<file path="src/rtl/rx_credit_ctl_pkg.sv">
// Shared definitions for the receive-side flow-control credit logic:
// FSM encoding, FCT credit quantum and counter width.
package rx_credit_ctl_pkg;

    // Width of the credit and free-slot counters (covers depths up to 56).
    localparam int unsigned CNT_W       = 6;

    // Characters granted to the link partner by one FCT.
    localparam int unsigned FCT_QUANTUM = 8;

    typedef enum logic [1:0] {
        ST_OFF  = 2'd0,
        ST_IDLE = 2'd1,
        ST_REQ  = 2'd2
    } fct_state_e;

endpackage

</file>
<file path="src/rtl/sat_updown_ctr.sv">
// Saturating up/down counter.
//   clk, reset   : clock, async active-low reset (loads RST_VAL)
//   i_up, i_dn   : increment / decrement requests; both together hold
//   o_cnt        : registered count, clamped to 0..MAX
//   o_ovf_c      : combinational, increment requested while at MAX
//   o_unf_c      : combinational, decrement requested while at 0
module sat_updown_ctr #(
    parameter int unsigned W       = 6,
    parameter int unsigned MAX     = 8,
    parameter int unsigned RST_VAL = MAX
) (
    input  logic         clk,
    input  logic         reset,
    input  logic         i_up,
    input  logic         i_dn,
    output logic [W-1:0] o_cnt,
    output logic         o_ovf_c,
    output logic         o_unf_c
);

    logic [W-1:0] r_cnt;
    logic         w_at_max;
    logic         w_at_zero;
    logic         w_inc;
    logic         w_dec;

    // Net direction after cancelling simultaneous up/down.
    always_comb begin
        w_at_max  = (r_cnt == W'(MAX));
        w_at_zero = (r_cnt == '0);
        w_inc     = i_up & ~i_dn;
        w_dec     = i_dn & ~i_up;
        o_ovf_c   = w_inc & w_at_max;
        o_unf_c   = w_dec & w_at_zero;
    end

    always_ff @(posedge clk or negedge reset) begin
        if (!reset) begin
            r_cnt <= W'(RST_VAL);
        end else if (w_inc && !w_at_max) begin
            r_cnt <= r_cnt + W'(1);
        end else if (w_dec && !w_at_zero) begin
            r_cnt <= r_cnt - W'(1);
        end
    end

    assign o_cnt = r_cnt;

endmodule

</file>
<file path="src/rtl/rx_credit_ctl.sv">
// Receive-side flow-control credit controller. Tracks free RX-queue slots
// and the credit extended to the link partner, and requests FCTs from the
// transmitter whenever at least one more quantum of credit can be granted.
//   clk, reset  : clock, async active-low reset
//   run_i       : link in Run; low parks the FSM in OFF and zeroes credit
//   nchar/lchar : data / link-control character strobes, char_i = code
//   pop_i       : one RX-queue slot consumed
//   fct_req_o   : registered FCT request; fct_ack_i = transmitter accepts
//   credit_o    : characters the partner may still send
//   free_o      : unoccupied RX-queue slots
//   err_o       : sticky credit/overrun error, cleared by err_clr_i
// DEPTH must be a multiple of 8 in the range 8..56.
module rx_credit_ctl
    import rx_credit_ctl_pkg::*;
#(
    parameter int unsigned DEPTH = 8
) (
    input  logic             clk,
    input  logic             reset,
    input  logic             run_i,
    input  logic             nchar,
    input  logic             lchar,
    input  logic [7:0]       char_i,
    input  logic             pop_i,
    output logic             fct_req_o,
    input  logic             fct_ack_i,
    output logic [CNT_W-1:0] credit_o,
    output logic [CNT_W-1:0] free_o,
    output logic             err_o,
    input  logic             err_clr_i
);

    fct_state_e       r_state;
    fct_state_e       w_state_nxt;
    logic [CNT_W-1:0] r_credit;
    logic [CNT_W-1:0] w_credit_nxt;
    logic             r_fct_req;
    logic             r_err;
    logic             w_err_nxt;
    logic             w_dc;
    logic             w_grant;
    logic             w_room;
    logic             w_credit_unf;
    logic [CNT_W-1:0] w_free;
    logic             w_free_unf;
    logic             w_unused_free_ovf;

    // Free-slot tracking; an extra pop at full simply saturates.
    sat_updown_ctr #(
        .W   (CNT_W),
        .MAX (DEPTH)
    ) u_free_ctr (
        .clk     (clk),
        .reset   (reset),
        .i_up    (pop_i),
        .i_dn    (w_dc),
        .o_cnt   (w_free),
        .o_ovf_c (w_unused_free_ovf),
        .o_unf_c (w_free_unf)
    );

    // Data characters plus EOP/EEP consume a queue slot; FCT/ESC do not.
    always_comb begin
        w_dc    = nchar | (lchar & ((char_i[1:0] == 2'b01) | (char_i[1:0] == 2'b10)));
        w_grant = (r_state == ST_REQ) & fct_ack_i;
        // Another quantum fits when free - credit >= quantum (widened, no wrap).
        w_room  = ({1'b0, w_free} >= ({1'b0, r_credit} + 7'(FCT_QUANTUM)));
    end

    // FSM state register.
    always_ff @(posedge clk or negedge reset) begin
        if (!reset) begin
            r_state <= ST_OFF;
        end else begin
            r_state <= w_state_nxt;
        end
    end

    // Next-state, credit and error update.
    always_comb begin
        w_state_nxt  = r_state;
        w_credit_nxt = r_credit;
        w_credit_unf = 1'b0;

        if (!run_i) begin
            w_state_nxt = ST_OFF;
        end else begin
            case (r_state)
                ST_OFF:  w_state_nxt = ST_IDLE;
                ST_IDLE: if (w_room) w_state_nxt = ST_REQ;
                ST_REQ:  if (fct_ack_i) w_state_nxt = ST_IDLE;
                default: w_state_nxt = ST_OFF;
            endcase
        end

        // Credit only lives while the link runs outside OFF.
        if (!run_i || (r_state == ST_OFF)) begin
            w_credit_nxt = '0;
        end else if (w_grant && w_dc) begin
            w_credit_nxt = r_credit + CNT_W'(FCT_QUANTUM - 1);
        end else if (w_grant) begin
            w_credit_nxt = r_credit + CNT_W'(FCT_QUANTUM);
        end else if (w_dc) begin
            if (r_credit == '0) begin
                w_credit_unf = 1'b1;
            end else begin
                w_credit_nxt = r_credit - CNT_W'(1);
            end
        end

        // A fresh error outranks a clear in the same cycle.
        if (w_credit_unf || w_free_unf) begin
            w_err_nxt = 1'b1;
        end else if (err_clr_i) begin
            w_err_nxt = 1'b0;
        end else begin
            w_err_nxt = r_err;
        end
    end

    // Output registers; the request flop follows the next state so it is
    // high exactly while the FSM sits in REQ.
    always_ff @(posedge clk or negedge reset) begin
        if (!reset) begin
            r_credit  <= '0;
            r_fct_req <= 1'b0;
            r_err     <= 1'b0;
        end else begin
            r_credit  <= w_credit_nxt;
            r_fct_req <= (w_state_nxt == ST_REQ);
            r_err     <= w_err_nxt;
        end
    end

    assign fct_req_o = r_fct_req;
    assign credit_o  = r_credit;
    assign free_o    = w_free;
    assign err_o     = r_err;

endmodule

</file>
<file path="config.mk">
export PLATFORM = ihp-sg13g2
export DESIGN_NAME = rx_credit_ctl
export DESIGN_NICKNAME = d
export VERILOG_FILES = /design/src/rtl/rx_credit_ctl_pkg.sv /design/src/rtl/sat_updown_ctr.sv /design/src/rtl/rx_credit_ctl.sv
export SDC_FILE = /design/constraint.sdc
export NUM_CORES = 1
export LEC_CHECK = 0
export ABC_AREA = 1
export ABC_CLOCK_PERIOD_IN_PS = 1100
export BUFFER_PORTS_ARGS = -buffer_cell sg13g2_buf_1
export CAP_MARGIN = 20
export CORE_AREA = 20 20 122 105
export CTS_BUF_LIST = sg13g2_buf_8
export DETAILED_ROUTE_END_ITERATION = 16
export DIE_AREA = 0 0 142 125
export SKIP_LAST_GASP = 1
export SLEW_MARGIN = 20
export SYNTH_ARGS = -nofsm -noshare
export SYNTH_HDL_FRONTEND = slang
export SYNTH_SLANG_ARGS = --single-unit
</file>
<file path="constraint.sdc">
create_clock -name clk -period 1.1 [get_ports clk]
set_input_delay 0.165 -clock clk [delete_from_list [all_inputs] [get_ports clk]]
set_output_delay 0.165 -clock clk [all_outputs]
set_load 0.01 [all_outputs]
</file>
==> impl_metrics.tcl, run 1 <==
set metrics [dict create \
    slew_viol_final 0 \
    die_h_microns 125 \
    post-synth-top-area-fraction_pct 36.7 \
    synth_seq_cells 15 \
    cp_max_fo 3 \
    fmax_mhz 849 \
    drive_gt1_share_pct 22.8 \
    cts-buffers-inserted 5 \
    grt_pass1_wl_mm 7.59 \
    maxSlewHeadroom_pct 90.1 \
    hpwl_mm 3.78 \
    placement_rows 21 \
    failed_checks "negative setup slack" \
    crit_required_ns 1.11 \
    fin_util_pct 37.6 \
    hold_buffers 0 \
    globalplace.congestion 0.464 \
    n_tap_cell 0 \
    drv_fanout 0 \
    grt_usage_pct 3.84 \
    rsz0062_at_grt "true" \
    numClockSinks 15 \
    io_buffer_count 23 \
    rr_endpoint "u_free_ctr.o_cnt[4]" \
    core_sq_mm 0.00808 \
    worstPathArrival_ns 1.19 \
    rr_startpoint "u_free_ctr.o_cnt[4]" \
    drt_wl_total_mm 4.87 \
    pre_cts_ws_ns -0.237 \
    hold_path_class "in -> reg" \
    vdd_drop_max_v 0.0128 \
    hold_end "fct_req_o" \
    firstDrtPassIters 4 \
    p_leak_nw 326 \
    synth-seq-area-share_pct 36.7 \
    holdCritStartpoint "run_i" \
    hold_violations 0 \
    yosysWarningCount 1 \
    wire_per_inst_microns 17.9 \
    die_x_microns 142 \
    root_buffer "buf_8" \
    clk_latency_ns 0.14 \
    reg2regPathDepth 10 \
    clockBufferDepth 2 \
    syn_area_sq_mm 0.00200 \
    nFillCells 553 \
    die_area_sq_mm 0.0178 \
    grt_pass1_vias 1343 \
    drt-metal2-wl_mm 2.76 \
    area_growth_pct 51.8 \
    synthCells 168 \
    synth_flop_cell "dfrbpq_1" \
    synth.most_common_cell "inv_1" \
    start_kind "flip-flop" \
    route.detailed.drc 0 \
    final.setup.tns_ns -0.424 \
    htreeDepth 2 \
    antenna_found_initial 0 \
    ant_nets 0 \
    diodes 0 \
    status "finished, violations left" \
    grt_max_degree 9 \
    synth_top_cell_by_area "dfrbpq_1" \
    worstSetupPathType "reg -> reg" \
    finalPower_w 0.00338 \
    setup_viol 9 \
    syn-num-nets 184 \
    synth_area_per_cell_sq_um 11.9 \
    viasPerCell 4.99 \
    layout.nets 287 \
    clk_pin_slew_ns 0.03 \
    drt_iter0_drc 51 \
    io_pins 30 \
    cp-end-kind "flip-flop" \
    period_minus_slack_ns 1.18 \
    yosysUniqueCellTypes 20 \
    power-per-cell-area_mw_per_mm2 1110 \
    grt-ovfl-total 0 \
    min_path_cells 3 \
    wl_metal4_microns 102 \
    vias 1357 \
    r2r_slack_ns -0.08 \
    cts_tree "done" \
    synthTopCellsByArea "dfrbpq_1 37%, nand2_1 8.7%, inv_1 8.4%, nor2_1 8.0%, o21ai_1 7.7%" \
    wl_metal3_mm 2.01 \
    setup_ws_ns -0.0776 \
    max_cap_violations 0 \
    skew_ns 0.00335 \
    max_slew.worst_pin.slew_ns 0.248 \
    initial_core_util_pct 24.8 \
    synthTopCellsByCount "31 x inv_1, 24 x nand2_1, 22 x nor2_1" \
    final.period_utilization_pct 107 \
]
per-stage QoR:
step | cell area, sq um | std cells | hold WS, ns
2_1_floorplan | 2040 | 168 | 0.262
3_3_place_gp | 2640 | 249 | 0.281
3_5_place_dp | 2640 | 249 | 0.292
4_1_cts | 2880 | 269 | 0.212
5_1_grt | 3040 | 272 | 0.210
6_report | 3040 | 272 | 0.213
kinds of logic after synthesis:
group	share of synthesized area [%]
AO/OA/AOI/OAI	16.7
XOR/XNOR	3.62
buffers and inverters	9.51
flip-flops	36.7
AND/OR/NAND/NOR	33.5
state kept, by name (all words and copies together) (netlist names):
register / cells
err_o: 1
u_free_ctr.o_cnt: 6
r_state: 1
credit_o: 6
fct_req_o: 1
cell usage in the layout (no fill, tap or decap), types with 4 or more instances in the layout:
cell type,count
inv_2,8
nor3_2,7
dfrbpq_2,5
nor2_2,14
dfrbpq_1,10
buf_1,86
inv_1,29
nand2_1,17
xnor2_1,4
buf_8,7
nor2_1,13
buf_2,6
o21ai_1,17
nand3_1,9
nand2_2,10
a21oi_1,12
timing repair:
action | 4_1_cts | 5_1_grt
setup endpoints to repair | 11 | 13
setup buffers | 12 | 6
pin swaps | 10 | 23
resized for setup | 7 | 24
endpoints found under the hold margin | 0 | 0
cell type report:
class / instances / area [sq um] / share of cell area, %
Timing Repair Buffer: 96 / 786 / 25.8
Inverter: 34 / 200 / 6.56
Clock buffer: 5 / 118 / 3.88
Sequential cell: 15 / 744 / 24.5
Clock inverter: 3 / 16.3 / 0.537
Multi-Input combinational cell: 119 / 1180 / 38.7
worst max-delay path, cell delays in order, from the launching register on:
cell      delay [ns]
dfrbpq_2        0.18
nor2_2          0.06
nand4_1         0.16
buf_1           0.11
nand2_2         0.05
inv_2           0.05
nor2_2          0.08
nor2_1          0.04
nor2b_1         0.08
o21ai_1         0.12
xnor2_1         0.11
power breakdown:
part | total [W] | internal (W) | switching (W)
Sequential | 0.00114 | 0.00106 | 0.0000803
Clock | 0.000514 | 0.000342 | 0.000171
Combinational | 0.00172 | 0.000760 | 0.000961
Total | 0.00338 | 0.00217 | 0.00121
worst max path at each step:
| stage | start | end | slack [ns] | cells after the start |
|---|---|---|---|---|
| 6_report | u_free_ctr.o_cnt[4] | u_free_ctr.o_cnt[4] | -0.08 | 10 |
| 5_1_grt | credit_o[1] | credit_o[4] | -0.19 | 13 |
| 3_3_place_gp | char_i[1] | u_free_ctr.o_cnt[5] | -0.19 | 13 |
| 4_1_cts | u_free_ctr.o_cnt[0] | u_free_ctr.o_cnt[4] | -0.07 | 10 |
| 2_1_floorplan | credit_o[0] | credit_o[5] | -0.06 | 12 |
| 3_5_place_dp | char_i[1] | u_free_ctr.o_cnt[4] | -0.24 | 12 |
per-layer routing:
metal	track usage, %	part of all wire [%]
Metal5	0	0
Metal4	0	2.1
Metal3	5.97	41
Metal2	9.82	57
Power figures use the tool's default switching activity.
==> inputs of run 2 (changes only) <==
--- a/config.mk
+++ b/config.mk
@@ -13,6 +13,8 @@
 export CTS_BUF_LIST = sg13g2_buf_8
 export DETAILED_ROUTE_END_ITERATION = 16
 export DIE_AREA = 0 0 142 125
+export PLACE_DENSITY = 0.53
+export SKIP_CTS_REPAIR_TIMING = 1
 export SKIP_LAST_GASP = 1
 export SLEW_MARGIN = 20
 export SYNTH_ARGS = -nofsm -noshare
==> impl_metrics.tcl, run 2 (same netlist as run 1, synthesis figures left out) <==
set metrics [dict create \
    grt_util_metal4_pct 0 \
    grt_pass1_vias 1308 \
    io_buffer_count 23 \
    die_h_microns 125 \
    worstSetupPathType "reg -> reg" \
    io_pins 30 \
    route.detailed.drc 0 \
    drv_fanout 0 \
    vdd_drop_max_v 0.00823 \
    core_sq_mm 0.00808 \
    grt-busiest-layer "Metal2" \
    grt_pass1_wl_mm 7.59 \
    clk_latency_ns 0.14 \
    cts_tree "done" \
    firstDrtPassIters 4 \
    holdWs_ns 0.209 \
    cts-buffers-inserted 5 \
    drt_iter0_drc 73 \
    p_leak_nw 331 \
    die_x_microns 142 \
    hold_violations 0 \
    wire_per_inst_microns 17.9 \
    start_kind "flip-flop" \
    numClockSinks 15 \
    hold_path_class "in -> reg" \
    fin_util_pct 36.6 \
    grt-ovfl-total 0 \
    grt_usage_pct 3.83 \
    setup_ws_ns -0.0375 \
    clockBufferDepth 2 \
    antenna_found_initial 0 \
    setup_viol 5 \
    reg2regPathDepth 13 \
    rr_endpoint "credit_o[4]" \
    die_area_sq_mm 0.0178 \
    area_growth_pct 47.6 \
    initial_core_util_pct 24.8 \
    placement_rows 21 \
    crit_required_ns 1.12 \
    path_cells "nor2_2 -> nand2_2 -> nor2_2 -> inv_2 -> nor2_2 -> inv_2 -> nor2_2 -> nand3_1 -> o21ai_1 -> nand2_2 -> buf_1 -> nand3_1 -> o21ai_1" \
    rsz0062_at_grt "true" \
    vias 1301 \
    globalplace.congestion 0.461 \
    cp_common_cell "nor2_2" \
    cp-end-kind "flip-flop" \
    cp_max_fo 4 \
    status "finished, violations left" \
    ant_nets 0 \
    final_common_cell "buf_1" \
    maxSlewHeadroom_pct 90.8 \
    skew_ns 0.00370 \
    drt_wl_total_mm 4.66 \
    grt_max_degree 9 \
    period_minus_slack_ns 1.14 \
    finalPower_w 0.00328 \
    startpoint "credit_o[0]" \
    rr_startpoint "credit_o[0]" \
    metal2_usage_pct 9.20 \
    gr-usage-metal3_pct 6.42 \
    failed_checks "negative setup slack" \
    hpwl_mm 3.75 \
    max_cap_violations 0 \
    power-per-cell-area_mw_per_mm2 1110 \
    n_tap_cell 0 \
    r2r_slack_ns -0.04 \
    slew_viol_final 0 \
    root_buffer "buf_8" \
    fmax_mhz 879 \
    diodes 0 \
    crit_slowest_cell "dfrbpq_2" \
    clk_pin_slew_ns 0.03 \
    crit_end "credit_o[4]" \
    worstPathArrival_ns 1.16 \
    htreeDepth 2 \
    layout.nets 275 \
    max_slew.worst_pin.slew_ns 0.231 \
    slowest_delay_ns 0.18 \
    drive_gt1_share_pct 22.7 \
    mostFrequentLayoutCells "76 x buf_1, 28 x inv_1, 20 x nand2_1" \
    viasPerCell 5.00 \
    final.period_utilization_pct 103 \
]
-- run 2: changes by cell type in the layout (fill, tap and decap cells not counted), sizes merged --
cell / previous run / this run
buf: 101 / 89
-- run 2: power breakdown --
group / switching (W) / total, W / internal (W)
Clock: 0.000178 / 0.000520 / 0.000342
Combinational: 0.000902 / 0.00161 / 0.000706
Sequential: 0.0000881 / 0.00115 / 0.00106
Total: 0.00117 / 0.00328 / 0.00211
-- run 2: cell type report --
type	count	area, sq um
fill	563	5120
multi-input combinational	119	1160
sequential	15	746
timing repair buffer	84	711
inverter	34	201
clock buffer	5	118
clock inverter	3	16.3
-- run 2: how the worst min path moves through the flow --
stage                        to  depth (start not counted)      start  slack, ns
global route              err_o                          3  err_clr_i       0.23
CTS                       err_o                          3  err_clr_i       0.21
detailed placement        err_o                          2      err_o       0.29
finish               r_state[0]                          3      run_i       0.21
floorplan           credit_o[2]                          0      reset       0.26
global placement          err_o                          2      err_o       0.28
-- run 2: critical path, delay by kind of cell (launching register included) --
kind            cells  cell delay (ns)
simple gates        8             0.54
flops               1             0.18
buf+inv             3             0.16
compound gates      2             0.13
-- run 2: per-layer routing --
metal	wire length [microns]	vias to the layer above
Metal1	-	730
Metal2	2550	561
Metal3	2070	10
Metal4	40	0
Metal5	0	-
-- run 2: stage by stage --
stage	instance area [sq um]	setup WS, ns	instances	TNS, ns
floorplan	2040	-0.0615	168	-0.201
finish	2960	-0.0375	260	-0.117
global route	2960	-0.184	260	-1.15
detailed placement	2630	-0.215	248	-1.63
global placement	2630	-0.185	248	-1.51
CTS	2760	-0.0897	256	-0.695
==> inputs of run 3 (changes only) <==
--- a/config.mk
+++ b/config.mk
@@ -14,6 +14,7 @@
 export DETAILED_ROUTE_END_ITERATION = 16
 export DIE_AREA = 0 0 142 125
 export PLACE_DENSITY = 0.53
+export RECOVER_POWER = 50
 export SKIP_CTS_REPAIR_TIMING = 1
 export SKIP_LAST_GASP = 1
 export SLEW_MARGIN = 20
==> impl_metrics.tcl, run 3 (same netlist as run 1, synthesis figures left out) <==
set metrics [dict create \
    status "finished, violations left" \
    failed_checks "negative setup slack" \
    r2r_slack_ns -0.04 \
    drt_iter0_drc 71 \
    period_minus_slack_ns 1.14 \
    hold_violations 0 \
    initial_core_util_pct 24.8 \
    clk_pin_slew_ns 0.03 \
    setup_ws_ns -0.0355 \
    p_leak_nw 331 \
    final.period_utilization_pct 103 \
    diodes 0 \
    vdd_drop_max_v 0.00822 \
    htreeDepth 2 \
    max_slew.worst_pin.slew_ns 0.248 \
    cp_max_fo 4 \
    worstPathArrival_ns 1.16 \
    antenna_found_initial 0 \
    wire_per_inst_microns 18.0 \
    fmax_mhz 881 \
    rsz0062_at_grt "true" \
    route.detailed.drc 0 \
    hold_path_class "in -> reg" \
    globalplace.congestion 0.461 \
    worstSetupPathType "reg -> reg" \
    mostFrequentLayoutCells "77 x buf_1, 28 x inv_1, 20 x nand2_1" \
    grt_pass1_vias 1308 \
    die_x_microns 142 \
    root_buffer "buf_8" \
    area_growth_pct 47.5 \
    power-per-cell-area_mw_per_mm2 1110 \
    setup_viol 5 \
    maxSlewHeadroom_pct 90.1 \
    skew_ns 0.00348 \
    final_common_cell "buf_1" \
    drt_wl_total_mm 4.68 \
    viasPerCell 4.96 \
    ant_nets 0 \
    holdWs_ns 0.210 \
    start_kind "flip-flop" \
    max_cap_violations 0 \
    placement_rows 21 \
    dp_cells 248 \
    clockBufferDepth 2 \
    cp-end-kind "flip-flop" \
    drive_gt1_share_pct 22.3 \
    finalPower_w 0.00328 \
    nFillCells 563 \
    io_buffer_count 23 \
    stdcell_area_sq_mm 0.00295 \
    die_area_sq_mm 0.0178 \
    crit_required_ns 1.12 \
    numClockSinks 15 \
    grt_max_degree 9 \
    layout.cells.non_filler 260 \
    firstDrtPassIters 4 \
    die_h_microns 125 \
    place_area_sq_mm 0.00263 \
    grt_pass1_wl_mm 7.59 \
    n_tap_cell 0 \
    layout.nets 275 \
    slew_viol_final 0 \
    cts_tree "done" \
    hpwl_mm 3.75 \
    cts-buffers-inserted 5 \
    grt_usage_pct 3.83 \
    grt-ovfl-total 0 \
    core_sq_mm 0.00808 \
    clk_latency_ns 0.14 \
    drv_fanout 0 \
    io_pins 30 \
    vias 1289 \
]
[run 3: cell types whose count changed in the layout (fill, tap and decap cells not counted)]
cell	change
buf_1	+1
buf_2	-1
[run 3: area by class of cell]
type                       count  area, sq um  area share (%)
clock inverter                 3         16.3           0.553
sequential                    15          746            25.2
timing repair buffer          84          709            24.0
inverter                      34          201            6.82
clock buffer                   5          118            3.99
multi-input combinational    119         1160            39.4
[run 3: final timing paths]
check / from / cells after the start / to
max: credit_o[0] / 13 / credit_o[4]
min: run_i / 3 / r_state[0]
max reg2reg: credit_o[0] / 13 / credit_o[4]
min reg2reg: err_o / 2 / err_o
max in group asynchronous: reset / 2 / credit_o[0]
min in group asynchronous: reset / 1 / credit_o[3]
[run 3: routing by layer]
layer / track usage (%) / vias to the layer above / routed length (microns)
Metal4: 0 / 0 / 69
Metal1: - / 730 / -
Metal3: 6.42 / 15 / 2060
Metal5: 0 / - / 0
Metal2: 9.20 / 544 / 2550
[run 3: critical path, cell delays in order, from the launching register on]
cell and delay [ns]:
dfrbpq_2 0.18, nor2_2 0.07, nand2_2 0.06, nor2_2 0.07, inv_2 0.04, nor2_2 0.05, inv_2 0.03, nor2_2 0.05
nand3_1 0.10, o21ai_1 0.09, nand2_2 0.10, buf_1 0.09, nand3_1 0.04, o21ai_1 0.04
[run 3: stage by stage]
stage          setup TNS (ns)  utilization [%]  setup WS, ns
4_1_cts                -0.695             34.2       -0.0897
3_5_place_dp            -1.63             32.5        -0.215
5_1_grt                 -1.15             36.6        -0.184
6_report               -0.115             36.6       -0.0355
3_3_place_gp            -1.51             32.5        -0.185
2_1_floorplan          -0.201                -       -0.0615
[run 3: where the power goes]
part / total [W] / switching [W] / internal [W]
sequential: 0.00115 / 0.0000879 / 0.00106
clock: 0.000518 / 0.000176 / 0.000342
combinational: 0.00160 / 0.000899 / 0.000705
